This run uses the ASAP7 PDK with modified .lib files. The gates' delay, capacitance and power values were changed, so the results differ from those of the original ASAP7. The other PDK files (.lef, .gds, wire RC) are unchanged.

==> src/rtl/adc_fft_if_fft_loader.sv <==
// ADC-to-FFT input stage: converts unsigned ADC samples to signed 16-bit reals and
// writes one frame into the FFT RAM, optionally bit-reversed, then waits for the FFT.
module adc_fft_if_fft_loader #(
  parameter int ADC_W    = 12,
  parameter int PTS_LOG2 = 8,
  parameter int BITREV   = 1
) (
  input  logic                CLK,
  input  logic                NGRST,
  input  logic                enable,
  input  logic                adc_valid,
  input  logic [ADC_W-1:0]    adc_data,
  input  logic                fft_done,
  output logic [31:0]         wD,
  output logic [PTS_LOG2-1:0] wAddr,
  output logic                wEn,
  output logic                wBlk,
  output logic                frame_start,
  output logic                busy,
  output logic [7:0]          overrun_cnt
);

  typedef enum logic [1:0] {
    IDLE,
    FILL,
    START,
    WAIT_FFT
  } state_t;

  localparam int SHIFT = 16 - ADC_W;

  state_t              state, next_state;
  logic [PTS_LOG2-1:0] idx;
  logic [PTS_LOG2-1:0] rev_idx;
  logic [PTS_LOG2-1:0] wr_addr;
  logic [ADC_W-1:0]    signed_code;
  logic [15:0]         real_val;
  logic                accept;
  logic                drop;
  logic                last_idx;

  assign accept   = enable && adc_valid && (state == FILL);
  assign drop     = enable && adc_valid && (state != FILL);
  assign last_idx = (idx == {PTS_LOG2{1'b1}});

  // Subtracting the mid-scale offset from an unsigned code is an MSB flip.
  assign signed_code = {~adc_data[ADC_W-1], adc_data[ADC_W-2:0]};
  assign real_val    = 16'(signed_code) << SHIFT;

  always_comb begin
    rev_idx = '0;
    for (int i = 0; i < PTS_LOG2; i++) begin
      rev_idx[i] = idx[PTS_LOG2-1-i];
    end
  end

  assign wr_addr = (BITREV != 0) ? rev_idx : idx;

  // NOTE: state registers use non-blocking assignments so every flop samples
  // pre-edge values; blocking here would create order-dependent simulation.
  always_ff @(posedge CLK or negedge NGRST) begin
    if (!NGRST) state <= IDLE;
    else        state <= next_state;
  end

  // NOTE: next_state gets a default before any branch so no path leaves it
  // unassigned, which would otherwise infer a latch.
  always_comb begin
    next_state = state;
    if (!enable) begin
      next_state = IDLE;
    end else begin
      unique case (state)
        IDLE:     next_state = FILL;
        FILL:     if (accept && last_idx) next_state = START;
        START:    next_state = WAIT_FFT;
        WAIT_FFT: if (fft_done) next_state = FILL;
        default:  next_state = IDLE;
      endcase
    end
  end

  // Index only advances on accepted samples; any time outside FILL it sits at zero,
  // which also covers the wrap after the last sample and the abort path.
  always_ff @(posedge CLK or negedge NGRST) begin
    if (!NGRST)                        idx <= '0;
    else if (!enable || state != FILL) idx <= '0;
    else if (adc_valid)                idx <= idx + 1'b1;
  end

  always_ff @(posedge CLK or negedge NGRST) begin
    if (!NGRST) begin
      wEn         <= 1'b0;
      wD          <= '0;
      wAddr       <= '0;
      frame_start <= 1'b0;
    end else begin
      wEn         <= accept;
      frame_start <= (state == START);
      if (accept) begin
        wD    <= {16'h0000, real_val};
        wAddr <= wr_addr;
      end
    end
  end

  always_ff @(posedge CLK or negedge NGRST) begin
    if (!NGRST)                            overrun_cnt <= '0;
    else if (drop && overrun_cnt != 8'hFF) overrun_cnt <= overrun_cnt + 8'd1;
  end

  assign wBlk = wEn;
  assign busy = (state == START) || (state == WAIT_FFT);

endmodule

==> config.mk <==
export PLATFORM = asap7
export DESIGN_NAME = adc_fft_if_fft_loader
export DESIGN_NICKNAME = d
export VERILOG_FILES = /design/src/rtl/adc_fft_if_fft_loader.sv
export SDC_FILE = /design/constraint.sdc
export NUM_CORES = 1
export LEC_CHECK = 0
export BC_NLDM_LIB_FILES = /design/modified/asap7sc7p5t_AO_RVT_FF_nldm_211120.lib /design/modified/asap7sc7p5t_INVBUF_RVT_FF_nldm_220122.lib /design/modified/asap7sc7p5t_OA_RVT_FF_nldm_211120.lib /design/modified/asap7sc7p5t_SIMPLE_RVT_FF_nldm_211120.lib /design/modified/asap7sc7p5t_SEQ_RVT_FF_nldm_220123.lib
export BUFFER_PORTS_ARGS = -buffer_cell BUFx3_ASAP7_75t_R
export CAP_MARGIN = 40
export CELL_PAD_IN_SITES_DETAIL_PLACEMENT = 0
export CELL_PAD_IN_SITES_GLOBAL_PLACEMENT = 2
export CORE_MARGIN = 1.2
export CORE_UTILIZATION = 36
export CORNER = BC
export CTS_CLUSTER_DIAMETER = 10
export DETAILED_ROUTE_END_ITERATION = 8
export HOLD_SLACK_MARGIN = 15.0
export PLACE_DENSITY = 0.91
export SKIP_CTS_REPAIR_TIMING = 1
export SKIP_LAST_GASP = 1
export SYNTH_ARGS = -nofsm -noshare
export SYNTH_HDL_FRONTEND = slang
export SYNTH_SLANG_ARGS = --single-unit
==> constraint.sdc <==
# times in ps, capacitances in fF
create_clock -name CLK -period 220 [get_ports CLK]
set_input_delay 44 -clock CLK [delete_from_list [all_inputs] [get_ports CLK]]
set_output_delay 44 -clock CLK [all_outputs]
set_load 5 [all_outputs]
==> asap7_excerpts/config.mk <==
# Some lines of asap7/config.mk
# The design's config.mk overrides what is set with ?=.
export DONT_USE_CELLS          = *x1p*_ASAP7* *xp*_ASAP7*
export DONT_USE_CELLS          += SDF* ICG*
export MIN_ROUTING_LAYER       ?= M2
export MIN_CLK_ROUTING_LAYER   ?= M4
export MAX_ROUTING_LAYER       ?= M7
==> asap7_excerpts/tech.lef <==
# Some lines of asap7/lef/asap7_tech_1x_201209.lef
LAYER M1
  TYPE ROUTING ;
  DIRECTION VERTICAL ;
  PITCH 0.036 ;
  WIDTH 0.018 ;
END M1
LAYER M2
  TYPE ROUTING ;
  DIRECTION HORIZONTAL ;
  WIDTH 0.018 ;
  PITCH 0.045 0.036 ;
END M2
LAYER M3
  TYPE ROUTING ;
  DIRECTION VERTICAL ;
  PITCH 0.036 ;
  WIDTH 0.018 ;
END M3
LAYER M4
  TYPE ROUTING ;
  DIRECTION HORIZONTAL ;
  PITCH 0.048 ;
  WIDTH 0.024 ;
END M4
LAYER M5
  TYPE ROUTING ;
  DIRECTION VERTICAL ;
  PITCH 0.048 ;
  WIDTH 0.024 ;
END M5
LAYER M6
  TYPE ROUTING ;
  DIRECTION HORIZONTAL ;
  PITCH 0.064 ;
  WIDTH 0.032 ;
END M6
LAYER M7
  TYPE ROUTING ;
  DIRECTION VERTICAL ;
  PITCH 0.064 ;
  WIDTH 0.032 ;
  TYPE ROUTING ;
  DIRECTION VERTICAL ;
END M7
# Some lines of asap7/lef/asap7sc7p5t_28_R_1x_220121a.lef
SITE asap7sc7p5t
  CLASS CORE ;
  SIZE 0.054 BY 0.270 ;
END asap7sc7p5t
==> asap7_excerpts/setRC.tcl <==
# Some lines of asap7/setRC.tcl
# kohm/um and fF/um, for estimates until the routed wires are extracted.
set_layer_rc -layer M2 -resistance 4.62311E-02 -capacitance 1.84542E-01
set_layer_rc -layer M3 -resistance 3.63251E-02 -capacitance 1.53955E-01
set_layer_rc -layer M4 -resistance 2.03083E-02 -capacitance 1.89434E-01
set_layer_rc -layer M5 -resistance 1.93005E-02 -capacitance 1.71593E-01
set_layer_rc -layer M6 -resistance 1.18619E-02 -capacitance 1.76146E-01
set_layer_rc -layer M7 -resistance 1.25311E-02 -capacitance 1.47030E-01
set_wire_rc -signal -resistance 3.23151E-02 -capacitance 1.73323E-01
set_wire_rc -clock -resistance 5.13971E-02 -capacitance 1.44549E-01
==> asap7_excerpts/modified/cells.lib <==
/* Modified .lib (not the original ASAP7 values) */
/* An excerpt, not the whole library; the values are the modified ones that the flow read. Cells:
   for some kinds of gate, the type with the most total area after synthesis of the first run. Some
   cells of the worst setup path after layout of the first run are included. Delay tables are given
   for some arcs of that path, cut to the rows and columns near its slews and loads. Where several
   tables fit an arc's edges, the slowest sets its delay; tables that set no delay on this path are
   left out. Further tables are examples, with their first few index points only. All files have the
   units and conditions of the first. Other cells, attributes and tables are omitted. */
/* /design/modified/asap7sc7p5t_AO_RVT_FF_nldm_211120.lib (modified) */
library (asap7sc7p5t_AO_RVT_FF_nldm_211120) {
  delay_model : table_lookup;
  capacitive_load_unit (1,ff);
  leakage_power_unit : "1pW";
  time_unit : "1ps";
  voltage_unit : "1V";
  nom_voltage : 0.77;
  lu_table_template (delay_template_7x7_x1) {
    variable_1 : input_net_transition;
    variable_2 : total_output_net_capacitance;
  }
  cell (AO21x1_ASAP7_75t_R) {
    area : 0.08748;
    leakage_power () {
      value : 54.9501;
    }
    pin (Y) {
      direction : output;
      function : "(A1 * A2) + (B)";
      timing () {
        related_pin : "A1";
        timing_sense : positive_unate;
        timing_type : combinational;
        cell_rise (delay_template_7x7_x1) {
          index_1 ("5, 10");
          index_2 ("0.72, 1.44, 2.88");
          values ( \
            "11.4441, 13.5553, 17.3368", \
            "12.259, 14.3736, 18.1501" \
          );
        }
      }
    }
    pin (A1) {
      direction : input;
      capacitance : 0.520807;
    }
    pin (A2) {
      direction : input;
      capacitance : 0.532705;
    }
    pin (B) {
      direction : input;
      capacitance : 0.532949;
    }
  }
}
/* /design/modified/asap7sc7p5t_INVBUF_RVT_FF_nldm_220122.lib (modified) */
library (asap7sc7p5t_INVBUF_RVT_FF_nldm_211120) {
  lu_table_template (delay_template_7x7_x1) {
    variable_1 : input_net_transition;
    variable_2 : total_output_net_capacitance;
  }
  power_lut_template (power_template_7x7_x1) {
    variable_1 : input_transition_time;
    variable_2 : total_output_net_capacitance;
  }
  cell (BUFx2_ASAP7_75t_R) {
    area : 0.0729;
    leakage_power () {
      value : 41.7497;
    }
    pin (Y) {
      direction : output;
      function : "A";
      timing () {
        related_pin : "A";
        timing_sense : positive_unate;
        timing_type : combinational;
        cell_rise (delay_template_7x7_x1) {
          index_1 ("5, 10, 20");
          index_2 ("1.44, 2.88");
          values ( \
            "9.75308, 11.5108", \
            "10.925, 12.6782", \
            "13.0019, 14.7442" \
          );
        }
      }
      internal_power () {
        related_pin : "A";
        rise_power (power_template_7x7_x1) {
          index_1 ("5, 10, 20");
          index_2 ("1.44, 2.88");
          values ( \
            "0.196017, 0.204962", \
            "0.19015, 0.197939", \
            "0.185168, 0.19061" \
          );
        }
      }
    }
    pin (A) {
      direction : input;
      capacitance : 0.600124;
    }
  }
  cell (INVx1_ASAP7_75t_R) {
    area : 0.04374;
    leakage_power () {
      value : 19.2436;
    }
    pin (Y) {
      direction : output;
      function : "!A";
      timing () {
        related_pin : "A";
        timing_sense : negative_unate;
        timing_type : combinational;
        cell_rise (delay_template_7x7_x1) {
          index_1 ("5, 10");
          index_2 ("0.72, 1.44, 2.88");
          values ( \
            "3.75808, 5.18704, 7.98518", \
            "4.82754, 6.40386, 9.18939" \
          );
        }
      }
      internal_power () {
        related_pin : "A";
        rise_power (power_template_7x7_x1) {
          index_1 ("5, 10, 20");
          index_2 ("0.72, 1.44");
          values ( \
            "0.138941, 0.143097", \
            "0.133777, 0.136278", \
            "0.135581, 0.136558" \
          );
        }
      }
    }
    pin (A) {
      direction : input;
      capacitance : 0.574321;
    }
  }
}
/* /design/modified/asap7sc7p5t_OA_RVT_FF_nldm_211120.lib (modified) */
library (asap7sc7p5t_OA_RVT_FF_nldm_211120) {
  lu_table_template (delay_template_7x7_x1) {
    variable_1 : input_net_transition;
    variable_2 : total_output_net_capacitance;
  }
  cell (OA21x2_ASAP7_75t_R) {
    area : 0.10206;
    leakage_power () {
      value : 60.3804;
    }
    pin (Y) {
      direction : output;
      function : "(A1 * B) + (A2 * B)";
      timing () {
        related_pin : "A1";
        timing_sense : positive_unate;
        timing_type : combinational;
        cell_rise (delay_template_7x7_x1) {
          index_1 ("5, 10, 20");
          index_2 ("1.44, 2.88, 5.76");
          values ( \
            "14.0443, 16.3166, 20.209", \
            "15.3566, 17.6295, 21.5188", \
            "17.8726, 20.1221, 24.0035" \
          );
        }
      }
    }
    pin (A1) {
      direction : input;
      capacitance : 0.544154;
    }
    pin (A2) {
      direction : input;
      capacitance : 0.570671;
    }
    pin (B) {
      direction : input;
      capacitance : 0.559962;
    }
  }
}
/* /design/modified/asap7sc7p5t_SIMPLE_RVT_FF_nldm_211120.lib (modified) */
library (asap7sc7p5t_SIMPLE_RVT_FF_nldm_250407) {
  lu_table_template (delay_template_7x7) {
    variable_1 : input_net_transition;
    variable_2 : total_output_net_capacitance;
  }
  cell (AND2x2_ASAP7_75t_R) {
    area : 0.08748;
    cell_leakage_power : 36.5558;
    leakage_power () {
      value : 36.5558;
    }
    pin (Y) {
      direction : output;
      function : "(A * B)";
      timing () {
        related_pin : "A";
        timing_sense : positive_unate;
        timing_type : combinational;
        cell_rise (delay_template_7x7) {
          index_1 ("5, 10");
          index_2 ("1.44, 2.88");
          values ( \
            "11.8744, 13.9077", \
            "12.667, 14.6983" \
          );
        }
      }
    }
    pin (A) {
      direction : input;
      capacitance : 0.508974;
    }
    pin (B) {
      direction : input;
      capacitance : 0.51931;
    }
  }
  cell (NAND2x1_ASAP7_75t_R) {
    area : 0.08748;
    cell_leakage_power : 28.4789;
    leakage_power () {
      value : 28.4789;
    }
    pin (Y) {
      direction : output;
      function : "(!A) + (!B)";
      timing () {
        related_pin : "A";
        timing_sense : negative_unate;
        timing_type : combinational;
        cell_rise (delay_template_7x7) {
          index_1 ("5, 10");
          index_2 ("0.72, 1.44, 2.88");
          values ( \
            "4.42032, 5.5616, 7.7801", \
            "5.35457, 6.50267, 8.73628" \
          );
        }
      }
    }
    pin (A) {
      direction : input;
      capacitance : 1.33794;
    }
    pin (B) {
      direction : input;
      capacitance : 1.33988;
    }
  }
  cell (NOR2x2_ASAP7_75t_R) {
    area : 0.1458;
    pin (Y) {
      direction : output;
      function : "(!A * !B)";
      timing () {
        related_pin : "A";
        timing_sense : negative_unate;
        timing_type : combinational;
        cell_rise (delay_template_7x7) {
          index_1 ("10, 20, 40, 80");
          index_2 ("2.88, 5.76");
          values ( \
            "9.42519, 12.9858", \
            "11.2519, 15.2035", \
            "13.7241, 18.4535", \
            "16.9626, 22.961" \
          );
        }
      }
    }
    pin (A) {
      direction : input;
      capacitance : 2.38239;
    }
    pin (B) {
      direction : input;
      capacitance : 2.51604;
    }
  }
  cell (NOR3x1_ASAP7_75t_R) {
    area : 0.16038;
    cell_leakage_power : 31.0315;
    leakage_power () {
      value : 31.0315;
    }
    pin (Y) {
      direction : output;
      function : "(!A * !B * !C)";
    }
    pin (A) {
      direction : input;
      capacitance : 1.62181;
    }
    pin (B) {
      direction : input;
      capacitance : 1.57803;
    }
    pin (C) {
      direction : input;
      capacitance : 1.53364;
    }
  }
  cell (OR3x1_ASAP7_75t_R) {
    area : 0.08748;
    cell_leakage_power : 46.5963;
    leakage_power () {
      value : 46.5963;
    }
    pin (Y) {
      direction : output;
      function : "(A) + (B) + (C)";
    }
    pin (A) {
      direction : input;
      capacitance : 0.725601;
    }
    pin (B) {
      direction : input;
      capacitance : 0.680638;
    }
    pin (C) {
      direction : input;
      capacitance : 0.717357;
    }
  }
  cell (OR5x1_ASAP7_75t_R) {
    area : 0.11664;
    pin (Y) {
      direction : output;
      function : "(A) + (B) + (C) + (D) + (E)";
      timing () {
        related_pin : "D";
        timing_sense : positive_unate;
        timing_type : combinational;
        cell_rise (delay_template_7x7) {
          index_1 ("20, 40, 80");
          index_2 ("0.72, 1.44, 2.88");
          values ( \
            "20.7944, 23.2839, 27.7999", \
            "25.5996, 28.149, 32.6623", \
            "31.8666, 34.4836, 39.0558" \
          );
        }
      }
    }
    pin (A) {
      direction : input;
      capacitance : 0.629747;
    }
    pin (B) {
      direction : input;
      capacitance : 0.579951;
    }
    pin (C) {
      direction : input;
      capacitance : 0.577726;
    }
    pin (D) {
      direction : input;
      capacitance : 0.578177;
    }
    pin (E) {
      direction : input;
      capacitance : 0.62343;
    }
  }
  cell (OR5x2_ASAP7_75t_R) {
    area : 0.13122;
    pin (Y) {
      direction : output;
      function : "(A) + (B) + (C) + (D) + (E)";
      timing () {
        related_pin : "B";
        timing_sense : positive_unate;
        timing_type : combinational;
        cell_fall (delay_template_7x7) {
          index_1 ("10, 20, 40, 80");
          index_2 ("5.76, 11.52, 23.04");
          values ( \
            "49.6564, 59.8201, 76.9566", \
            "51.9325, 62.0873, 79.2381", \
            "56.7581, 66.9324, 84.0636", \
            "65.1522, 75.5165, 92.839" \
          );
        }
      }
    }
    pin (A) {
      direction : input;
      capacitance : 0.629662;
    }
    pin (B) {
      direction : input;
      capacitance : 0.580023;
    }
    pin (C) {
      direction : input;
      capacitance : 0.577815;
    }
    pin (D) {
      direction : input;
      capacitance : 0.577677;
    }
    pin (E) {
      direction : input;
      capacitance : 0.624267;
    }
  }
  cell (TIEHIx1_ASAP7_75t_R) {
    area : 0.04374;
    cell_leakage_power : 0.518908;
    leakage_power () {
      value : 0.518908;
    }
    pin (H) {
      direction : output;
      function : "1";
    }
  }
  cell (XNOR2x1_ASAP7_75t_R) {
    area : 0.17496;
    pin (Y) {
      direction : output;
      function : "(A * B) + (!A * !B)";
      timing () {
        related_pin : "B";
        timing_sense : positive_unate;
        timing_type : combinational;
        when : "A";
        cell_rise (delay_template_7x7) {
          index_1 ("5, 10, 20, 40");
          index_2 ("0.72, 1.44");
          values ( \
            "11.601, 12.7722", \
            "12.3505, 13.5182", \
            "13.7453, 14.9254", \
            "15.811, 17.0136" \
          );
        }
      }
    }
    pin (A) {
      direction : input;
      capacitance : 1.73166;
    }
    pin (B) {
      direction : input;
      capacitance : 1.75022;
    }
  }
  cell (XNOR2x2_ASAP7_75t_R) {
    area : 0.16038;
    cell_leakage_power : 80.2698;
    leakage_power () {
      value : 80.2698;
    }
    pin (Y) {
      direction : output;
      function : "(A * B) + (!A * !B)";
    }
    pin (A) {
      direction : input;
      capacitance : 1.11471;
    }
    pin (B) {
      direction : input;
      capacitance : 1.04477;
    }
  }
}
/* /design/modified/asap7sc7p5t_SEQ_RVT_FF_nldm_220123.lib (modified) */
library (asap7sc7p5t_SEQ_RVT_FF_nldm_220123) {
  lu_table_template (delay_template_7x7) {
    variable_1 : input_net_transition;
    variable_2 : total_output_net_capacitance;
  }
  power_lut_template (passive_power_template_7x1) {
    variable_1 : input_transition_time;
  }
  cell (DFFASRHQNx1_ASAP7_75t_R) {
    area : 0.37908;
    leakage_power () {
      value : 97.2422;
    }
    pin (QN) {
      direction : output;
      function : "IQN";
      timing () {
        related_pin : "CLK";
        timing_sense : non_unate;
        timing_type : rising_edge;
        cell_fall (delay_template_7x7) {
          index_1 ("10, 20, 40");
          index_2 ("5.76, 11.52, 23.04");
          values ( \
            "44.0229, 55.8297, 76.8884", \
            "46.1548, 57.9595, 79.0142", \
            "49.3053, 61.1172, 82.1978" \
          );
        }
      }
    }
    pin (CLK) {
      direction : input;
      capacitance : 0.593719;
      internal_power () {
        when : "(!D * !RESETN * !SETN * !QN)";
        rise_power (passive_power_template_7x1) {
          index_1 ("5, 10, 20");
          values ( \
            "0.451575, 0.445041, 0.438712" \
          );
        }
      }
    }
    pin (D) {
      direction : input;
      capacitance : 0.735646;
    }
    pin (RESETN) {
      direction : input;
      capacitance : 0.947433;
    }
    pin (SETN) {
      direction : input;
      capacitance : 1.37406;
    }
    ff (IQN,IQNN) {
      clear : "!SETN";
      clocked_on : "CLK";
      next_state : "!D";
      preset : "!RESETN";
    }
  }
}
(results with the modified .lib)
# The excerpt's cells in the synthesized netlist of the first run
# lib_cell n total_area_um2
set synth_cells_by_type {}
lappend synth_cells_by_type {DFFASRHQNx1 40 15.163}
lappend synth_cells_by_type {BUFx2 26 1.895}
lappend synth_cells_by_type {INVx1 38 1.662}
lappend synth_cells_by_type {AND2x2 17 1.487}
lappend synth_cells_by_type {OA21x2 13 1.327}
lappend synth_cells_by_type {AO21x1 15 1.312}
lappend synth_cells_by_type {NAND2x1 12 1.050}
lappend synth_cells_by_type {XNOR2x2 6 0.962}
lappend synth_cells_by_type {OR3x1 6 0.525}
lappend synth_cells_by_type {NOR3x1 2 0.321}
lappend synth_cells_by_type {OR5x1 2 0.233}
lappend synth_cells_by_type {XNOR2x1 1 0.175}
lappend synth_cells_by_type {NOR2x2 1 0.146}
lappend synth_cells_by_type {OR5x2 1 0.131}
lappend synth_cells_by_type {TIEHIx1 1 0.044}
lappend synth_cells_by_type {{other types (10)} 23 2.260}
lappend synth_cells_by_type {{all cells} 204 28.693}

# Slew, load and delay along the final worst setup path of the first run
# With extracted wires. A load is pins plus wire; the timer also models wire resistance, so a delay can differ from the table's value at that load.
dict set report layout_path_start {
  path_type {register to register}
  launch_clk_at_ps 29.9
}
# lib_cell pins edges wire_delay_in_ps input_transition_ps load_fF arc_delay_ps
set layout_path_arcs {}
lappend layout_path_arcs {DFFASRHQNx1 {CLK to QN} {rise to fall} 0.0 21.6 6.14 46.9}
lappend layout_path_arcs {OR5x2 {B to Y} {fall to fall} 0.4 33.2 6.77 56.7}
lappend layout_path_arcs {NOR2x2 {A to Y} {fall to rise} 0.4 32.0 5.26 16.0}
lappend layout_path_arcs {OR5x1 {D to Y} {rise to rise} 0.7 21.7 1.77 24.7}
lappend layout_path_arcs {XNOR2x1 {B to Y} {rise to rise} 0.1 16.4 0.85 13.4}
dict set report layout_path_end {
  t_arrival_ps 189.3
  required_time_ps 241.8
  slack_ps 52.5
}

(results with the modified .lib)
==> results of run 1 <==
power groups by stage:
stage | registers [W] | clock network (W) | logic (W)
3_5_place_dp | 0.000581 | 0 | 0.000570
4_1_cts | 0.000570 | 0.000146 | 0.000571
2_1_floorplan | 0.000566 | 0 | 0.000413
3_3_place_gp | 0.000580 | 0 | 0.000567
5_1_grt | 0.000576 | 0.000153 | 0.000588
6_report | 0.000570 | 0.000143 | 0.000564
Yosys cell counts (2+ instances only):
cell / number
AND2x2: 17
AND3x1: 5
AO21x1: 15
BUFx2: 26
DFFASRHQNx1: 40
INVx1: 38
NAND2x1: 12
NOR2x1: 2
NOR3x1: 2
OA21x2: 13
OAI21x1: 4
OR2x2: 3
OR3x1: 6
OR4x1: 4
OR5x1: 2
XNOR2x2: 6
state kept, by name, summed over array words and instances, names as in the netlist:
register / flops
state: 2
wD: 12
overrun_cnt: 8
idx: 8
frame_start: 1
wAddr: 8
wBlk: 1
worst paths after layout:
kind                                              end                       start  cells after the start  slack, ps
min in group CLK                   wD[15]$_DFFE_PN0P_                adc_data[11]                      3         23
hold / removal             overrun_cnt[4]$_DFFE_PN0P_                       NGRST                      1         22
setup reg to reg           overrun_cnt[3]$_DFFE_PN0P_  overrun_cnt[0]$_DFFE_PN0P_                      4         52
setup / recovery           overrun_cnt[3]$_DFFE_PN0P_  overrun_cnt[0]$_DFFE_PN0P_                      4         52
max in group asynchronous          idx[4]$_DFFE_PN0P_                       NGRST                      1        176
hold reg to reg                  wAddr[1]$_DFFE_PN0P_          idx[6]$_DFFE_PN0P_                      2         37
logic make-up after synthesis:
family	Yosys count	share of synthesized area [%]
buffers and inverters	65	12.7
and+or+nand+nor	56	18.4
DFF	40	52.8
AOI/OAI and AO/OA	33	11.2
xor gates and xnor gates	8	4.52
other	2	0.305
layout make-up:
| type | instances | area (sq um) | area share (%) |
|---|---|---|---|
| Tie cell | 60 | 2.62 | 7.27 |
| Timing Repair Buffer | 50 | 4.37 | 12.1 |
| Tap cell | 64 | 1.87 | 5.17 |
| Inverter | 38 | 1.66 | 4.60 |
| Multi-Input combinational cell | 97 | 9.80 | 27.1 |
| Sequential cell | 40 | 15.2 | 42.0 |
| Clock buffer | 8 | 0.627 | 1.74 |
critical path, stage by stage, from the launching register on:
cell         delay, ps
DFFASRHQNx1         47
OR5x2               57
NOR2x2              16
OR5x1               25
XNOR2x1             13
layer usage:
layer | up-vias | track usage, % | part of all wire [%] | wire length, microns
M7 | - | 0 | 0 | 0
M2 | 1002 | 9.43 | 33 | 171
M4 | 46 | 2.23 | 11 | 56
M6 | 0 | 0 | 0 | 0
M1 | 724 | - | - | -
M5 | 0 | 2.94 | 8.4 | 44
M3 | 113 | 10.3 | 48 | 250
metrics by stage:
stage                     instances  setup WS (ps)  utilization, %  area, sq um
after floorplan                 262           62.2               -         31.2
after global placement          349           47.4            46.4         35.5
after detailed placement        349           46.1            46.4         35.5
after CTS                       357           53.3            47.2         36.1
after global routing            357           48.9            47.2         36.1
final                           357           52.5            47.2         36.1
==> impl_metrics.yaml, run 1 <==
sta:
  max_freq_ghz: 5.97
  hold_viol_final: 0
  skew_ps: 2.53
  fin_tns_setup_ps: 0
  final-setup-viol-count: 0
  holdWs_ps: 22.0
  report.final.slew_viol_count: 0
  rsz0062_at_grt: "false"
  fin_crit_ps: 168
  timing.final.crit_share_pct: 76.1
  worst_slew_pin_slew_ps: 85.1
  slew_headroom_pct: 73.4
grt:
  grt_overflow_total: 0
  grt_max_degree: 41
  grt_first_pass_wirelength_microns: 816
  grt_pass1_vias: 1825
  track_usage_pct: 5.07
layout:
  layout_common_cells: "BUFx3, DFFASRHQNx1, TIEHIx1, INVx1, TIELOx1"
  drive_above_1_share_pct: 34.5
  fillers: 432
  finalNetCount: 309
  synthToLayoutAreaGrowth_pct: 25.9
  diodes: 0
  final_common_cell: "BUFx3"
synth:
  syn_area_sq_um: 28.7
  synth-seq-cells: 40
  netlist_instances: 204
  synth_cell_types: 25
  syn_avg_cell_area_sq_um: 0.141
  async_flop_share_pct: 100
  ys_top_cells_by_area: "DFFASRHQNx1, BUFx2, INVx1, AND2x2, OA21x2"
  ys.warnings.count: 1
  yosys.area.top_type: "DFFASRHQNx1"
  ys_seq_area_share_pct: 52.8
  synthDominantCellAreaShare_pct: 52.8
  ys.flop_type: "DFFASRHQNx1"
clocking:
  clk_pin_slew_worst_paths_ps: 22
  clk_latency_ps: 30
  root_buffer: "BUFx2"
  cts_tree: "done"
  cts_buffer_depth: 2
  cts.sinks: 40
  cts_buffers: 5
  cts_htree_levels: 2
floorplan:
  rows: 32
  die_y_microns: 11.3
  die-area_sq_um: 128
  die_w_microns: 11.3
  ios: 69
  start_util_pct: 37.5
  core-area_sq_um: 76.5
drt:
  drt_iter0_drc: 48
  viasPerCell: 5.28
  vias: 1885
  drcViolationCount: 0
  avgRoutedWirePerCell_microns: 1.46
  firstDrtPassIters: 3
  totalWireLength_microns: 523
  ant_nets: 0
pwr:
  clkPwrFrac_pct: 11.2
  switching_share_pct: 38.1
  intPower_w: 0.000790
  p_total_w: 0.00128
  p_sw_w: 0.000487
  leakagePower_nw: 8.27
  max-vdd-ir-drop_uv: 5960
  power_density_nw_per_um2: 35400
  p_seq_share_pct: 44.6
  pwr-share-comb_pct: 44.2
setup_path:
  critPathRequiredTime_ps: 242
  critPathArrivalTime_ps: 189
  end_kind: "flip-flop"
  critical_path_class: "reg -> reg"
  startpoint_type: "flip-flop"
  critPathMaxFanout: 7
worst_hold_path:
  hold_class: "in -> async"
placement:
  dp_hpwl_microns: 409
  portBuffers: 48
  place_congestion: 0.544
outcome:
  status: "completed"
run:
  drv_cap: 0
No activity file was read; power rests on OpenSTA's default activity.
==> inputs of run 2 (changes only) <==
--- a/config.mk
+++ b/config.mk
@@ -11,12 +11,12 @@
 export CELL_PAD_IN_SITES_DETAIL_PLACEMENT = 0
 export CELL_PAD_IN_SITES_GLOBAL_PLACEMENT = 2
 export CORE_MARGIN = 1.2
-export CORE_UTILIZATION = 36
+export CORE_UTILIZATION = 33
 export CORNER = BC
 export CTS_CLUSTER_DIAMETER = 10
 export DETAILED_ROUTE_END_ITERATION = 8
 export HOLD_SLACK_MARGIN = 15.0
-export PLACE_DENSITY = 0.91
+export PLACE_DENSITY = 0.85
 export SKIP_CTS_REPAIR_TIMING = 1
 export SKIP_LAST_GASP = 1
 export SYNTH_ARGS = -nofsm -noshare
==> constraint.sdc (replaced) <==
# times in ps, capacitances in fF
create_clock -name CLK -period 172 [get_ports CLK]
set_input_delay 34.4 -clock CLK [delete_from_list [all_inputs] [get_ports CLK]]
set_output_delay 34.4 -clock CLK [all_outputs]
set_load 5 [all_outputs]
(results with the modified .lib)
==> impl_metrics.yaml, run 2 (synthesis gave the netlist of run 1 again) <==
clocking:
  clk_latency_ps: 31
  root_buffer: "BUFx2"
  cts.sinks: 40
  cts_buffer_depth: 2
  clk_pin_slew_worst_paths_ps: 24
  cts_tree: "done"
  cts_htree_levels: 2
  cts_buffers: 5
sta:
  timing.final.crit_share_pct: 90.2
  fin_crit_ps: 155
  skew_ps: 3.58
  fin_tns_setup_ps: 0
  worst_slew_pin_slew_ps: 99.5
  hold_viol_final: 0
  final-setup-viol-count: 0
  rsz0062_at_grt: "false"
  slew_headroom_pct: 68.9
  max_freq_ghz: 6.44
  final.setup.worst_slack_ps: 16.8
  report.final.slew_viol_count: 0
pwr:
  p_sw_w: 0.000630
  leakagePower_nw: 8.82
  power_density_nw_per_um2: 44400
  p_seq_share_pct: 43.0
  intPower_w: 0.00102
  max-vdd-ir-drop_uv: 8070
  clkPwrFrac_pct: 11.0
  switching_share_pct: 38.2
  pwr-share-comb_pct: 45.9
drt:
  routed-wl-m3_microns: 241
  vias: 1920
  route.m4.wl_microns: 44
  m2Wirelength_microns: 192
  ant_nets: 0
  firstDrtPassIters: 2
  drt_iter0_drc: 54
  avgRoutedWirePerCell_microns: 1.40
  totalWireLength_microns: 519
  drcViolationCount: 0
  viasPerCell: 5.19
floorplan:
  die-area_sq_um: 137
  rows: 33
  start_util_pct: 34.9
  die_y_microns: 11.7
  core-area_sq_um: 82.3
  ios: 69
  die_w_microns: 11.7
layout:
  final_common_cell: "BUFx3"
  finalNetCount: 320
  layout_common_cells: "BUFx3, DFFASRHQNx1, TIEHIx1, INVx1, TIELOx1"
  synthToLayoutAreaGrowth_pct: 29.5
  final_area_sq_um: 37.1
  diodes: 0
  fin_util_pct: 45.2
  multi_input_area_sq_um: 9.80
  drive_above_1_share_pct: 36.8
  fillers: 470
  registers.top_by_ff_count: "wD"
  seq_area_sq_um: 15.2
  largest_reg_flops: 12
placement:
  dp_hpwl_microns: 411
  dpl_cell_area_sq_um: 36.3
  place_ws_ps: 21.2
  place_congestion: 0.504
  portBuffers: 48
run:
  drv_cap: 0
grt:
  grt_first_pass_wirelength_microns: 865
  grt_max_degree: 41
  track_usage_pct: 4.88
  grt_pass1_vias: 1860
  grt_overflow_total: 0
setup_path:
  end_kind: "flip-flop"
  critPathRequiredTime_ps: 200
  critical_path_class: "reg -> reg"
  critPathArrivalTime_ps: 183
  reg2reg_depth: 4
  startpoint_type: "flip-flop"
  critPathMaxFanout: 5
outcome:
  status: "completed"
worst_hold_path:
  hold_class: "in -> async"
-- run 2: worst paths after layout --
path                                                 start                          to  slack, ps
worst max-delay path            overrun_cnt[1]$_DFFE_PN0P_  overrun_cnt[6]$_DFFE_PN0P_         17
worst min-delay path                                 NGRST        wAddr[4]$_DFFE_PN0P_         17
worst max register to register  overrun_cnt[1]$_DFFE_PN0P_  overrun_cnt[6]$_DFFE_PN0P_         17
worst min register to register        state[0]$_DFFE_PN0P_       frame_start$_DFF_PN0_         37
max in group asynchronous                            NGRST        wAddr[2]$_DFFE_PN0P_        125
min in group CLK                               adc_data[3]           wD[7]$_DFFE_PN0P_         22
-- run 2: through the flow --
step                std cells  power [W]  hold slack (ps)
floorplan                 262    0.00125             21.6
global placement          359    0.00148             36.9
detailed placement        359    0.00149             36.8
CTS                       367    0.00166             12.0
global route              370    0.00170             17.5
finish                    370    0.00165             16.5
-- run 2: layout make-up --
cell class | instances | share of cell area (%)
repair buffers | 61 | 14.4
well taps | 66 | 5.18
multi-input cells | 97 | 26.4
clock inverters | 2 | 0.392
inverters | 38 | 4.47
tie cells | 60 | 7.06
flip-flops and latches | 40 | 40.8
clock buffers | 6 | 1.30
-- run 2: critical path, stage by stage (launching register included) --
cell	delay, ps
DFFASRHQNx1	41
OR5x2	49
BUFx3	15
OR5x1	34
OA21x2	12
-- run 2: power by group through the flow --
stage               registers (W)  clock network, W  logic, W
global route             0.000716          0.000196  0.000790
global placement         0.000723                 0  0.000762
CTS                      0.000710          0.000187  0.000765
finish                   0.000709          0.000182  0.000757
floorplan                0.000724                 0  0.000529
detailed placement       0.000724                 0  0.000763
-- run 2: routing by layer --
metal	global-route usage [%]	part of all wire (%)
M7	0	0
M6	0	0
M5	2.72	7.7
M4	2.08	8.5
M3	9.52	46
M2	9.72	37
==> inputs of run 3 (changes only) <==
==> constraint.sdc (replaced) <==
# times in ps, capacitances in fF
create_clock -name CLK -period 170 [get_ports CLK]
set_input_delay 34 -clock CLK [delete_from_list [all_inputs] [get_ports CLK]]
set_output_delay 34 -clock CLK [all_outputs]
set_load 5 [all_outputs]
(results with the modified .lib)
==> impl_metrics.yaml, run 3 (synthesis gave the netlist of run 1 again) <==
grt:
  grt_max_degree: 41
  grt_overflow_total: 0
  track_usage_pct: 4.85
  grt_pass1_vias: 1846
  grt_first_pass_wirelength_microns: 855
pwr:
  clkPwrFrac_pct: 10.9
  p_seq_share_pct: 43.2
  power_density_nw_per_um2: 44600
  p_sw_w: 0.000628
  switching_share_pct: 37.7
  leakagePower_nw: 8.95
  intPower_w: 0.00104
  pwr-share-comb_pct: 45.9
  max-vdd-ir-drop_uv: 9100
sta:
  worst_slew_pin_slew_ps: 84.1
  max_freq_ghz: 6.49
  hold_viol_final: 0
  fin_tns_setup_ps: 0
  timing.final.crit_share_pct: 90.6
  report.final.slew_viol_count: 0
  fin_crit_ps: 154
  skew_ps: 2.74
  holdWs_ps: 21.6
  slew_headroom_pct: 73.7
  rsz0062_at_grt: "false"
  final-setup-viol-count: 0
outcome:
  status: "completed"
layout:
  synthToLayoutAreaGrowth_pct: 30.1
  layout_common_cells: "BUFx3, DFFASRHQNx1, TIEHIx1, INVx1, TIELOx1"
  registers.top_by_ff_count: "wD"
  diodes: 0
  final_common_cell: "BUFx3"
  finalNetCount: 322
  drive_above_1_share_pct: 37.3
  largest_reg_flops: 12
drt:
  ant_nets: 0
  drcViolationCount: 0
  firstDrtPassIters: 2
  drt_iter0_drc: 52
  totalWireLength_microns: 525
  vias: 1920
  avgRoutedWirePerCell_microns: 1.41
  viasPerCell: 5.16
placement:
  place_congestion: 0.519
  portBuffers: 48
  dp_hpwl_microns: 418
setup_path:
  critPathMaxFanout: 5
  crit-reg2reg-launch: "overrun_cnt[1]$_DFFE_PN0P_"
  startpoint_type: "flip-flop"
  reg2reg_depth: 4
  critical_path_cell_count: 4
  critical_path_class: "reg -> reg"
  critPathArrivalTime_ps: 181
  critPathMaxStageDelay_ps: 49
  cp_cell_sequence: "OR5x2 > BUFx3 > OR5x1 > OA21x2"
  cp_top_family: "simple AND/OR/NAND/NOR gates"
  end_kind: "flip-flop"
  endpoint: "overrun_cnt[6]$_DFFE_PN0P_"
  crit_buf_inv: 1
  slowest_stage: "OR5x2"
  reg2reg_to: "overrun_cnt[6]$_DFFE_PN0P_"
  startpoint: "overrun_cnt[1]$_DFFE_PN0P_"
  critPathRequiredTime_ps: 197
  reg2reg_setup_slack_ps: 16
clocking:
  root_buffer: "BUFx2"
  cts.sinks: 40
  cts_htree_levels: 2
  clk_latency_ps: 30
  cts_buffers: 5
  cts_buffer_depth: 2
  clk_pin_slew_worst_paths_ps: 22
  cts_tree: "done"
floorplan:
  die_w_microns: 11.7
  rows: 33
  die-area_sq_um: 137
  core-area_sq_um: 82.3
  die_y_microns: 11.7
  start_util_pct: 34.9
  ios: 69
run:
  drv_cap: 0
worst_hold_path:
  hold_class: "in -> reg"
==> run 3: worst min-delay path: cells and delay by family <==
| family | cells | cell delay, ps |
|---|---|---|
| simple gates | 1 | 3 |
| buf+inv | 2 | 16 |
| compound gates | 1 | 9 |
==> run 3: through the flow <==
| step | setup slack [ps] | total power, W | util, % | cells | instance area, sq um |
|---|---|---|---|---|---|
| after floorplan | 12.2 | 0.00127 | - | 262 | 31.2 |
| after global placement | 20.6 | 0.00150 | 44.3 | 361 | 36.5 |
| after detailed placement | 18.7 | 0.00150 | 44.3 | 361 | 36.5 |
| after CTS | 16.0 | 0.00168 | 45.1 | 369 | 37.1 |
| after global routing | 13.6 | 0.00172 | 45.4 | 372 | 37.3 |
| final | 16.0 | 0.00167 | 45.4 | 372 | 37.3 |
==> run 3: how the worst min path moves through the flow <==
stage	from	end	slack, ps	cells after the start
4_1_cts	adc_data[11]	wD[15]$_DFFE_PN0P_	12	3
5_1_grt	adc_data[3]	wD[7]$_DFFE_PN0P_	20	3
3_3_place_gp	state[0]$_DFFE_PN0P_	frame_start$_DFF_PN0_	37	1
6_report	adc_data[11]	wD[15]$_DFFE_PN0P_	22	4
2_1_floorplan	NGRST	frame_start$_DFF_PN0_	21	0
3_5_place_dp	state[0]$_DFFE_PN0P_	frame_start$_DFF_PN0_	37	1
==> run 3: area by class of cell <==
cell class	instances	area (sq um)
timing repair buffer	63	5.53
tap	66	1.92
inverter	38	1.66
multi-input combinational	97	9.80
clock buffer	8	0.627
tie	60	2.62
sequential	40	15.2
fill	443	45.0
==> run 3: power by group through the flow <==
| stage | Sequential (W) | Clock [W] | Combinational, W |
|---|---|---|---|
| after floorplan | 0.000733 | 0 | 0.000535 |
| after global placement | 0.000732 | 0 | 0.000770 |
| after detailed placement | 0.000733 | 0 | 0.000772 |
| after CTS | 0.000719 | 0.000188 | 0.000774 |
| after global routing | 0.000726 | 0.000197 | 0.000800 |
| final | 0.000719 | 0.000182 | 0.000765 |
==> run 3: layer usage <==
metal	vias to the layer above	routed length, microns	track usage (%)
M6	0	0	0
M1	750	-	-
M5	0	40	2.78
M3	119	247	9.32
M2	1006	187	9.80
M7	-	0	0
M4	45	49	1.99
